--- config.mk ---
export PLATFORM = ihp-sg13g2
export DESIGN_NAME = onehot_opcode_encoder
export DESIGN_NICKNAME = d
export VERILOG_FILES = /design/src/rtl/onehot_opcode_encoder.sv
export SDC_FILE = /design/constraint.sdc
export NUM_CORES = 1
export LEC_CHECK = 0
export BUFFER_PORTS_ARGS = -buffer_cell sg13g2_buf_4
export CAP_MARGIN = 20
export CELL_PAD_IN_SITES_DETAIL_PLACEMENT = 2
export CELL_PAD_IN_SITES_GLOBAL_PLACEMENT = 2
export CORE_AREA = 22 22 182 185
export DETAILED_ROUTE_END_ITERATION = 10
export DIE_AREA = 0 0 204 207
export MAX_ROUTING_LAYER = Metal4
export PLACE_DENSITY_LB_ADDON = 0.1
export SYNTH_ARGS = -nofsm -noshare
export SYNTH_HDL_FRONTEND = slang
export SYNTH_SLANG_ARGS = --single-unit
export TNS_END_PERCENT = 5
--- constraint.sdc ---
create_clock -name clk -period 3 [get_ports clk]
set_input_delay 0.6 -clock clk [delete_from_list [all_inputs] [get_ports clk]]
set_output_delay 0.6 -clock clk [all_outputs]
set_load 0.01 [all_outputs]
--- src/rtl/onehot_opcode_encoder.sv ---
// Sequential 64-to-6 encoder: streams the index of every set mask bit,
// lowest first, one per handshake; inverse of the opcode decoder.
module onehot_opcode_encoder #(
  parameter int N  = 64,
  parameter int CW = 6
) (
  input  logic          clk,
  input  logic          reset,
  input  logic          in_valid,
  output logic          in_ready,
  input  logic [N-1:0]  mask,
  output logic          out_valid,
  input  logic          out_ready,
  output logic [CW-1:0] code,
  output logic          last,
  output logic          done
);

  typedef enum logic {
    IDLE,
    EMIT
  } state_e;

  state_e         state_q, state_d;
  logic [N-1:0]   pend_q, pend_d;
  logic           done_q, done_d;
  logic [CW-1:0]  enc;
  logic           single;

  // x & (x-1) clears the lowest set bit; zero result means one bit left
  assign single = (pend_q != '0) &&
                  ((pend_q & (pend_q - N'(1))) == '0);

  always_comb begin
    enc = '0;
    for (int i = N - 1; i >= 0; i--) begin
      if (pend_q[i]) enc = CW'(i);
    end
  end

  always_ff @(posedge clk or posedge reset) begin
    if (reset) begin
      state_q <= IDLE;
      pend_q  <= '0;
      done_q  <= 1'b0;
    end else begin
      state_q <= state_d;
      pend_q  <= pend_d;
      done_q  <= done_d;
    end
  end

  always_comb begin
    state_d = state_q;
    pend_d  = pend_q;
    done_d  = 1'b0;
    unique case (state_q)
      IDLE: begin
        if (in_valid) begin
          if (mask != '0) begin
            pend_d  = mask;
            state_d = EMIT;
          end else begin
            done_d = 1'b1;
          end
        end
      end
      EMIT: begin
        if (out_ready) begin
          pend_d = pend_q & (pend_q - N'(1));
          if (single) begin
            state_d = IDLE;
            done_d  = 1'b1;
          end
        end
      end
      default: begin
        state_d = IDLE;
        pend_d  = '0;
      end
    endcase
  end

  always_comb begin
    in_ready  = (state_q == IDLE) && !reset;
    out_valid = (state_q == EMIT);
    code      = enc;
    last      = out_valid && single;
    done      = done_q;
  end

endmodule

==> metrics.md, run 1 <==
| Metric | Value |
|---|---|
| Status | finished, violations left |
| Violations in the final reports | max-fanout violations |
| Netlist cell types | 28 |
| H-Tree Level Count | 4 |
| Most used cell, CP | buf_4 |
| Tightest Pin Transition | 378 ps |
| RSZ-0062 raised after global routing | true |
| Remaining routing DRC violations | 0 |
| Mapped Nets | 783 |
| DP Wirelength | 25700 um |
| DR WL/cell | 37.6 um |
| Total GRT Usage | 14.3% |
| Slowest CP cell | and4_2 |
| Clock skew | 28.9 ps |
| Sequential fraction of the synthesis area | 34.9% |
| Vias in the first global route | 6432 |
| Hold_sp | pend_q[58] |
| CP Capture Type | output pin |
| Routability cong. | 0.651 |
| Overall Power | 0.00480 W |
| PwrDens | 413 nW/um2 |
| Busiest grt layer | Metal2 |
| Pleak | 904 nW |
| Max Slew Vio Count | 0 |
| Clk sinks | 66 |
| Clock root cell | buf_8 |
| Layout fillers | 1730 |
| GR Layer Usage Metal4 | 0.0640% |
| Sequential Area | 3250 um2 |
| Metal3 wire length | 16000 um |
| #FFs+latches synth | 66 |
| Multi-input gate area | 4930 um2 |
| Skew-Pair Late Insertion Delay | 320 ps |
| Final period utilization | 98.7% |
| GRT Metal3 Usage | 17.6% |
| Maxcap violations | 0 |
| Syn Inst Count | 715 |
| Antenna Nets Post-Route | 0 |
| Hold Crit Class | reg -> reg |
| Crit path largest cell delay | 270 ps |
| Bufs on Longest Clock Path | 2 |
| DR pass1 iterations | 4 |
| PortBufs | 77 |
| Final #Nets | 924 |
| Worst VDD drop | 8.70 mV |
| CORE AREA | 25400 um2 |
| Slew HR | 84.9% |
| Clock-pin slew on the worst setup and hold paths | 30 ps |
| R2r endpoint | out_valid |
| Vias | 6053 |
| First-pass GRT wire length | 48100 um |
| Yosys synthesis warning count | 1 |
| Die area | 42200 um2 |
| 1st-iter DRT viols | 402 |
| Crit path DAT | 2360 ps |
| WHS Path Cells | 2 |
| Antenna cells | 0 |
| # IOs | 78 |
| Post-CTS Hold Fix Bufs | 0 |
| Die width | 204 um |
| Final min period | 2960 ps |
| Vias/cell | 6.97 |
| Delay-heaviest family, CP | simple AND/OR/NAND/NOR gates |
| Synth-to-Final Area Change | 25.3% |
| Mapped cell area | 9260 um2 |
| Initial Utilization | 36.5% |
| Final global-route overflow total | 0 |
| Wl on Metal2 | 15900 um |
| Commonest non-fill, non-tap cell in the layout | buf_1 |
| Max-fanout violation count | 1 |
| Worst Hold End | pend_q[58] |
| Row cnt | 42 |
| Final hold vios | 0 |
| Bufs and invs on worst path | 4 |
| Die height | 207 um |
| R2R setup slack | 700 ps |
| Worst r2r src | pend_q[0] |
| Pin count of the biggest net entering global routing | 17 |
| Worst Setup Path Type | reg -> out |
| Initial antenna violation count | 0 |
| Share of layout cells above drive strength 1 | 16.7% |
| Critical-path cell list | nor4_2 > and4_2 > buf_2 > nand3_1 > buf_4 > buf_1 > mux2_1 > a221oi_1 > nor2b_1 > nand4_1 > nor3_2 > buf_4 |
| Cell count of the worst reg-to-reg path | 10 |
| CP startpoint kind | register |
| Crit path required time | 2400 ps |
| Tap Cells | 0 |
| Fmax | 0.338 GHz |
| Metal4 WL | 745 um |
| Metal2 global-route usage | 24.1% |
| CP max FO | 7 |
| Syn Area/Cell | 13.0 um2 |
| CTS Buf Count | 17 |
| CTS tree | built |
| DRT Wirelength | 32600 um |
| Most frequent cells in the layout | 111 x buf_1, 100 x inv_1, 82 x buf_4, 78 x o21ai_1, 70 x a22oi_1 |
| Final hold slack | 328 ps |
| Setup violators final | 0 |
-- synth_stat cells (all sizes together) --
library cell	number	share of area, %
buf	86	7.7
inv	86	5.1
o21ai	78	7.6
a22oi	70	8.2
dfrbpq	66	35
nor4	55	7.6
nand2	41	3.2
nor2	39	3.1
a21o	32	4.4
a21oi	30	2.9
nand4	22	2.6
nor3	20	2.0
nand3	19	1.9
or2	19	1.9
or4	12	1.9
nand2b	10	0.98
a221oi	7	1.1
nor2b	7	0.69
and4	5	0.78
or3	4	0.55
and2	3	0.29
mux2	2	0.39
and3	1	0.14
nand3b	1	0.14
-- power by group --
| group | internal (W) | total (W) | switching [W] |
|---|---|---|---|
| combinational | 0.000668 | 0.00172 | 0.00105 |
| clock | 0.000814 | 0.00117 | 0.000356 |
| sequential | 0.00161 | 0.00190 | 0.000299 |
| total | 0.00309 | 0.00480 | 0.00171 |
-- worst reg2reg max path, stage by stage (launching register included) --
cell,delay (ps)
dfrbpq_1,200
buf_1,130
nor4_2,200
nand4_1,140
buf_1,220
nor4_2,250
nand3_1,230
a221oi_1,220
and4_1,190
nand4_1,220
a21o_1,180
-- flip-flops by register name, indices dropped and copies added (netlist names) --
register and flops:
done 1, pend_q 64, out_valid 1
-- final cells by class --
cell class | instances | area share [%]
Clock inverter | 14 | 0.656
Timing Repair Buffer | 208 | 18.4
Inverter | 86 | 4.03
Multi-Input combinational cell | 477 | 42.5
Clock buffer | 17 | 6.46
Sequential cell | 66 | 28.0
-- logic make-up after synthesis --
logic type	Yosys count	share of synthesized area, %
compound gates	217	24.3
simple gates	258	27.6
flops	66	34.9
buf+inv	172	12.8
mux	2	0.392
-- metrics by stage --
stage	instance area, um2	std cells	setup TNS [ps]	setup WS [ps]	utilization (%)
floorplan	9260	715	0	637	-
global placement	10300	792	0	247	40.6
detailed placement	10300	792	0	201	40.6
CTS	11300	834	0	1.33	44.4
global route	11600	868	-118	-118	45.7
finish	11600	868	0	39.3	45.7
-- repair_timing --
item	in CTS	in global routing
resized for setup	6	21
pin swaps	9	23
endpoints found under the setup margin	1	1
cloned	0	0
setup buffers	11	34
-- worst max path at each step --
stage,startpoint,end,depth (start not counted)
final,pend_q[24],last,12
after global routing,pend_q[2],last,12
after detailed placement,pend_q[2],last,10
after CTS,pend_q[17],last,10
after floorplan,pend_q[0],last,11
after global placement,pend_q[1],last,10
-- routing by layer --
metal | vias up | share of wire [%]
Metal5 | - | 0
Metal4 | 0 | 2.3
Metal3 | 138 | 49
Metal2 | 3027 | 49
Metal1 | 2888 | -
(Power assumes the default switching activity.)
==> inputs of run 2 (changes only) <==
CORE_AREA = 25 25 185 188   (was 22 22 182 185)
DIE_AREA = 0 0 210 213   (was 0 0 204 207)
RECOVER_POWER = 25   (was default)
==> metrics.md, run 2 (synthesis results as in run 1) <==
| Metric | Value |
|---|---|
| Remaining routing DRC violations | 0 |
| Vias in the first global route | 6395 |
| Row cnt | 42 |
| RSZ-0062 raised after global routing | true |
| CTS Buf Count | 17 |
| Fmax | 0.329 GHz |
| Final min period | 3040 ps |
| Bufs on Longest Clock Path | 2 |
| PortBufs | 77 |
| Final instance area | 11500 um2 |
| Crit path required time | 2400 ps |
| DRT Wirelength | 33200 um |
| Post-CTS Hold Fix Bufs | 0 |
| Antenna cells | 0 |
| Commonest non-fill, non-tap cell in the layout | buf_1 |
| Pin count of the biggest net entering global routing | 17 |
| Worst Setup Path Type | reg -> out |
| Share of layout cells above drive strength 1 | 15.5% |
| First-pass GRT wire length | 48500 um |
| CTS tree | built |
| DR pass1 iterations | 5 |
| Worst VDD drop | 7.94 mV |
| Maxcap violations | 0 |
| Placed inst area | 10300 um2 |
| Layout fillers | 1719 |
| Die width | 210 um |
| Final #Nets | 914 |
| Synth-to-Final Area Change | 24.4% |
| R2R setup slack | 590 ps |
| Die height | 213 um |
| Slowest CP cell | nor4_1 |
| Max-fanout violation count | 1 |
| Vias/cell | 7.05 |
| Status | finished, violations left |
| Clock-pin slew on the worst setup and hold paths | 30 ps |
| WHS Path Cells | 2 |
| # IOs | 78 |
| Crit path DAT | 2440 ps |
| Crit path largest cell delay | 470 ps |
| Max reg flops | 64 |
| Initial Utilization | 36.6% |
| H-Tree Level Count | 4 |
| DR WL/cell | 38.6 um |
| Most frequent cells in the layout | 108 x buf_1, 100 x inv_1, 81 x buf_4, 78 x o21ai_1, 70 x a22oi_1 |
| PwrDens | 416 nW/um2 |
| Routability cong. | 0.629 |
| CP Capture Type | output pin |
| Slew HR | 79.6% |
| Die area | 44700 um2 |
| Hold Crit Class | reg -> reg |
| Clock skew | 23.2 ps |
| CORE AREA | 25300 um2 |
| Biggest register | pend_q |
| Hold_sp | pend_q[55] |
| Clock root cell | buf_8 |
| Tightest Pin Transition | 511 ps |
| Initial antenna violation count | 0 |
| Final hold vios | 0 |
| Skew-Pair Late Insertion Delay | 320 ps |
| CP max FO | 6 |
| Tap Cells | 0 |
| 1st-iter DRT viols | 367 |
| Cell count of the worst reg-to-reg path | 10 |
| Worst r2r src | pend_q[6] |
| Worst Hold End | pend_q[55] |
| Violations in the final reports | max-fanout violations, negative setup slack |
| Overall Power | 0.00479 W |
| Critical-path cell list | nor4_1 > nand2_1 > or4_1 > o21ai_1 > nand4_1 > nor4_2 > nand4_1 > nor3_2 > buf_4 |
| Total GRT Usage | 13.4% |
| R2r endpoint | done |
| Pleak | 903 nW |
| Clk sinks | 66 |
| Final global-route overflow total | 0 |
| Setup violators final | 1 |
| Final WS setup | -43.4 ps |
| CP startpoint kind | register |
| Max Slew Vio Count | 0 |
| Final period utilization | 101% |
| Most used cell, CP | nand4_1 |
| DP Wirelength | 25900 um |
| Antenna Nets Post-Route | 0 |
| Vias | 6049 |
run 2: cell type report:
| class | instances | area [um2] | share of cell area, % |
|---|---|---|---|
| clock buffer | 17 | 749 | 6.50 |
| clock inverter | 14 | 76.2 | 0.661 |
| inverter | 86 | 468 | 4.06 |
| multi-input combinational | 477 | 4900 | 42.5 |
| sequential | 66 | 3250 | 28.2 |
| timing repair buffer | 198 | 2080 | 18.0 |
run 2: where the power goes:
group / total (W) / switching, W / internal, W
registers: 0.00190 / 0.000299 / 0.00161
clock network: 0.00117 / 0.000358 / 0.000813
logic: 0.00172 / 0.00104 / 0.000672
run 2: worst max-delay path by stage:
stage	startpoint	cells after the start	endpoint
2_1_floorplan	pend_q[0]	11	last
3_3_place_gp	pend_q[39]	9	last
3_5_place_dp	pend_q[39]	9	last
4_1_cts	pend_q[4]	12	last
5_1_grt	pend_q[44]	10	last
6_report	pend_q[51]	9	last
run 2: through the flow:
| stage | cells | TNS (ps) | util, % | setup slack, ps | hold slack, ps |
|---|---|---|---|---|---|
| CTS | 831 | 0 | 44.6 | 46.9 | 349 |
| floorplan | 715 | 0 | - | 637 | 296 |
| detailed placement | 793 | 0 | 40.9 | 139 | 340 |
| global route | 858 | -202 | 45.5 | -202 | 366 |
| finish | 858 | -43.4 | 45.5 | -43.4 | 356 |
| global placement | 793 | 0 | 40.9 | 191 | 325 |
run 2: what timing repair did:
action | CTS | global route
gates resized for setup | 6 | 13
pin swaps | 8 | 23
setup buffers | 7 | 27
endpoints found under the setup margin | 1 | 1
run 2: layer usage:
layer	routed length (um)	share of wire (%)	global-route usage [%]	vias up
Metal2	15600	47	22.0	2999
Metal3	16300	49	16.9	172
Metal4	1250	3.8	0.363	0
Metal5	0	0	-	-
Metal1	-	-	-	2878
run 2: worst max-delay path, delay by kind of cell (launching register included):
family                 cells  cell delay, ps
buffers and inverters      1             130
AND/OR/NAND/NOR            7            1680
AO/OA/AOI/OAI              1             110
flip-flops                 1             230
==> inputs of run 3 (changes only) <==
CORE_AREA = 25 25 181 184   (was 25 25 185 188)
DIE_AREA = 0 0 206 209   (was 0 0 210 213)
clock period = 4 ns   (was 3 ns; I/O delays follow)
==> metrics.md, run 3 (synthesis results as in run 1) <==
| Metric | Value |
|---|---|
| Final instance area | 10900 um2 |
| Post-route insts no fill | 798 |
| Commonest non-fill, non-tap cell in the layout | inv_1 |
| Worst r2r src | pend_q[50] |
| Cell count of the worst reg-to-reg path | 8 |
| Antenna cells | 0 |
| Skew-Pair Late Insertion Delay | 300 ps |
| Vias in the first global route | 6311 |
| Setup violators final | 0 |
| Bufs and invs on worst path | 1 |
| CP startpoint kind | register |
| Critical-path cell list | nor4_1 > and4_1 > nand4_1 > o21ai_1 > nand4_1 > nor4_2 > nand4_1 > nor3_1 > buf_4 |
| CTS tree | built |
| Final hold vios | 0 |
| CP startpoint | pend_q[50] |
| Pre-CTS WS | 756 ps |
| Remaining routing DRC violations | 0 |
| Maxcap violations | 0 |
| Die area | 43100 um2 |
| Die height | 209 um |
| Crit path required time | 3200 ps |
| Most frequent cells in the layout | 100 x inv_1, 78 x o21ai_1, 75 x buf_4, 70 x a22oi_1, 66 x dfrbpq_1 |
| Final period utilization | 89.9% |
| DR pass1 iterations | 5 |
| CTS Buf Count | 17 |
| Pleak | 859 nW |
| Final min period | 3600 ps |
| R2r endpoint | done |
| Max reg flops | 64 |
| CP max FO | 8 |
| Final WS setup | 404 ps |
| Crit path DAT | 2800 ps |
| Final global-route overflow total | 0 |
| Final hold slack | 307 ps |
| DP Wirelength | 25100 um |
| Status | finished, violations left |
| 1st-iter DRT viols | 329 |
| DR WL/cell | 38.7 um |
| Delay-heaviest family, CP | simple AND/OR/NAND/NOR gates |
| # resized after CTS | 0 |
| Final #Nets | 854 |
| Initial Utilization | 38.4% |
| Fmax | 0.278 GHz |
| Slew HR | 78.2% |
| PwrDens | 318 nW/um2 |
| Max Slew Vio Count | 0 |
| First-pass GRT wire length | 46700 um |
| Total GRT Usage | 13.2% |
| Post-CTS Setup Repair Bufs | 0 |
| Most used cell, CP | nand4_1 |
| Bufs on Longest Clock Path | 2 |
| Die width | 206 um |
| Tap Cells | 0 |
| WP depth | 9 |
| Tightest Pin Transition | 547 ps |
| Metal3 wire length | 14700 um |
| Placed inst area | 10100 um2 |
| Initial antenna violation count | 0 |
| R2R setup slack | 1290 ps |
| Clock skew | 3.08 ps |
| Crit path largest cell delay | 470 ps |
| Layout fillers | 1652 |
| Clk sinks | 66 |
| Violations in the final reports | max-fanout violations |
| Antenna Nets Post-Route | 0 |
| RSZ-0062 raised after global routing | false |
| Multi-input gate area | 4840 um2 |
| Worst VDD drop | 5.32 mV |
| Sequential Area | 3230 um2 |
| Worst Setup Path Type | reg -> out |
| Slowest CP cell | nor4_1 |
| Placed instance count | 767 |
| Synth-to-Final Area Change | 17.9% |
| Max-fanout violation count | 1 |
| H-Tree Level Count | 4 |
| PortBufs | 77 |
| Metal4 WL | 1160 um |
| CP Capture Type | output pin |
| Vias/cell | 7.27 |
| CORE AREA | 24100 um2 |
| Clock root cell | buf_8 |
| Clock-pin slew on the worst setup and hold paths | 30 ps |
| Biggest register | pend_q |
| Post-CTS Hold Fix Bufs | 0 |
| Routability cong. | 0.647 |
| Pin count of the biggest net entering global routing | 17 |
| Share of layout cells above drive strength 1 | 12.8% |
| Vias | 5800 |
| Row cnt | 41 |
| Setup crit end | last |
| DRT Wirelength | 30900 um |
| Hold Crit Class | reg -> reg |
| Setup TNS Final | 0 ps |
| # IOs | 78 |
| Wl on Metal2 | 15000 um |
==> run 3: cell count changes in the layout (fill, tap and decap cells not counted), moves of 2 or more <==
| cell | previous run | this run |
|---|---|---|
| buf_1 | 108 | 62 |
| dfrbpq_1 | 56 | 66 |
| dfrbpq_2 | 10 | 0 |
| buf_2 | 6 | 0 |
| buf_4 | 81 | 75 |
| nor4_1 | 41 | 45 |
| nor4_2 | 14 | 10 |
| buf_8 | 3 | 1 |
==> run 3: cell type report <==
| class | count | share of cell area (%) |
|---|---|---|
| inverter | 86 | 4.29 |
| multi-input combinational | 477 | 44.3 |
| clock buffer | 17 | 6.86 |
| timing repair buffer | 138 | 14.2 |
| sequential | 66 | 29.6 |
| clock inverter | 14 | 0.698 |
==> run 3: metrics by stage <==
step	utilization (%)	total power, W
final	45.3	0.00348
after global routing	45.3	0.00367
after CTS	45.4	0.00347
after detailed placement	41.9	0.00258
after global placement	41.9	0.00255
after floorplan	-	0.00217
==> run 3: worst min-delay path by stage <==
| stage | start | endpoint | cells past startpoint |
|---|---|---|---|
| after floorplan | pend_q[58] | pend_q[58] | 2 |
| after global placement | pend_q[46] | pend_q[46] | 2 |
| after detailed placement | pend_q[46] | pend_q[46] | 2 |
| after CTS | pend_q[46] | pend_q[46] | 2 |
| after global routing | pend_q[46] | pend_q[46] | 2 |
| final | pend_q[46] | pend_q[46] | 2 |
==> run 3: report_power, final <==
group / total [W] / internal (W) / switching, W
sequential: 0.00145 / 0.00120 / 0.000249
combinational: 0.00116 / 0.000445 / 0.000711
clock: 0.000874 / 0.000609 / 0.000264
total: 0.00348 / 0.00225 / 0.00122
==> run 3: worst reg2reg max path, stage delays in order (launching register included) <==
cell,delay (ps)
dfrbpq_1,250
nor4_1,470
and4_1,250
nand4_1,470
o21ai_1,240
nand4_1,230
nor4_2,200
nand4_1,280
o21ai_1,180
==> run 3: per-layer routing <==
| metal | GRT usage [%] | part of all wire, % |
|---|---|---|
| Metal5 | - | 0 |
| Metal4 | 0.301 | 3.7 |
| Metal3 | 16.4 | 48 |
| Metal2 | 22.2 | 49 |
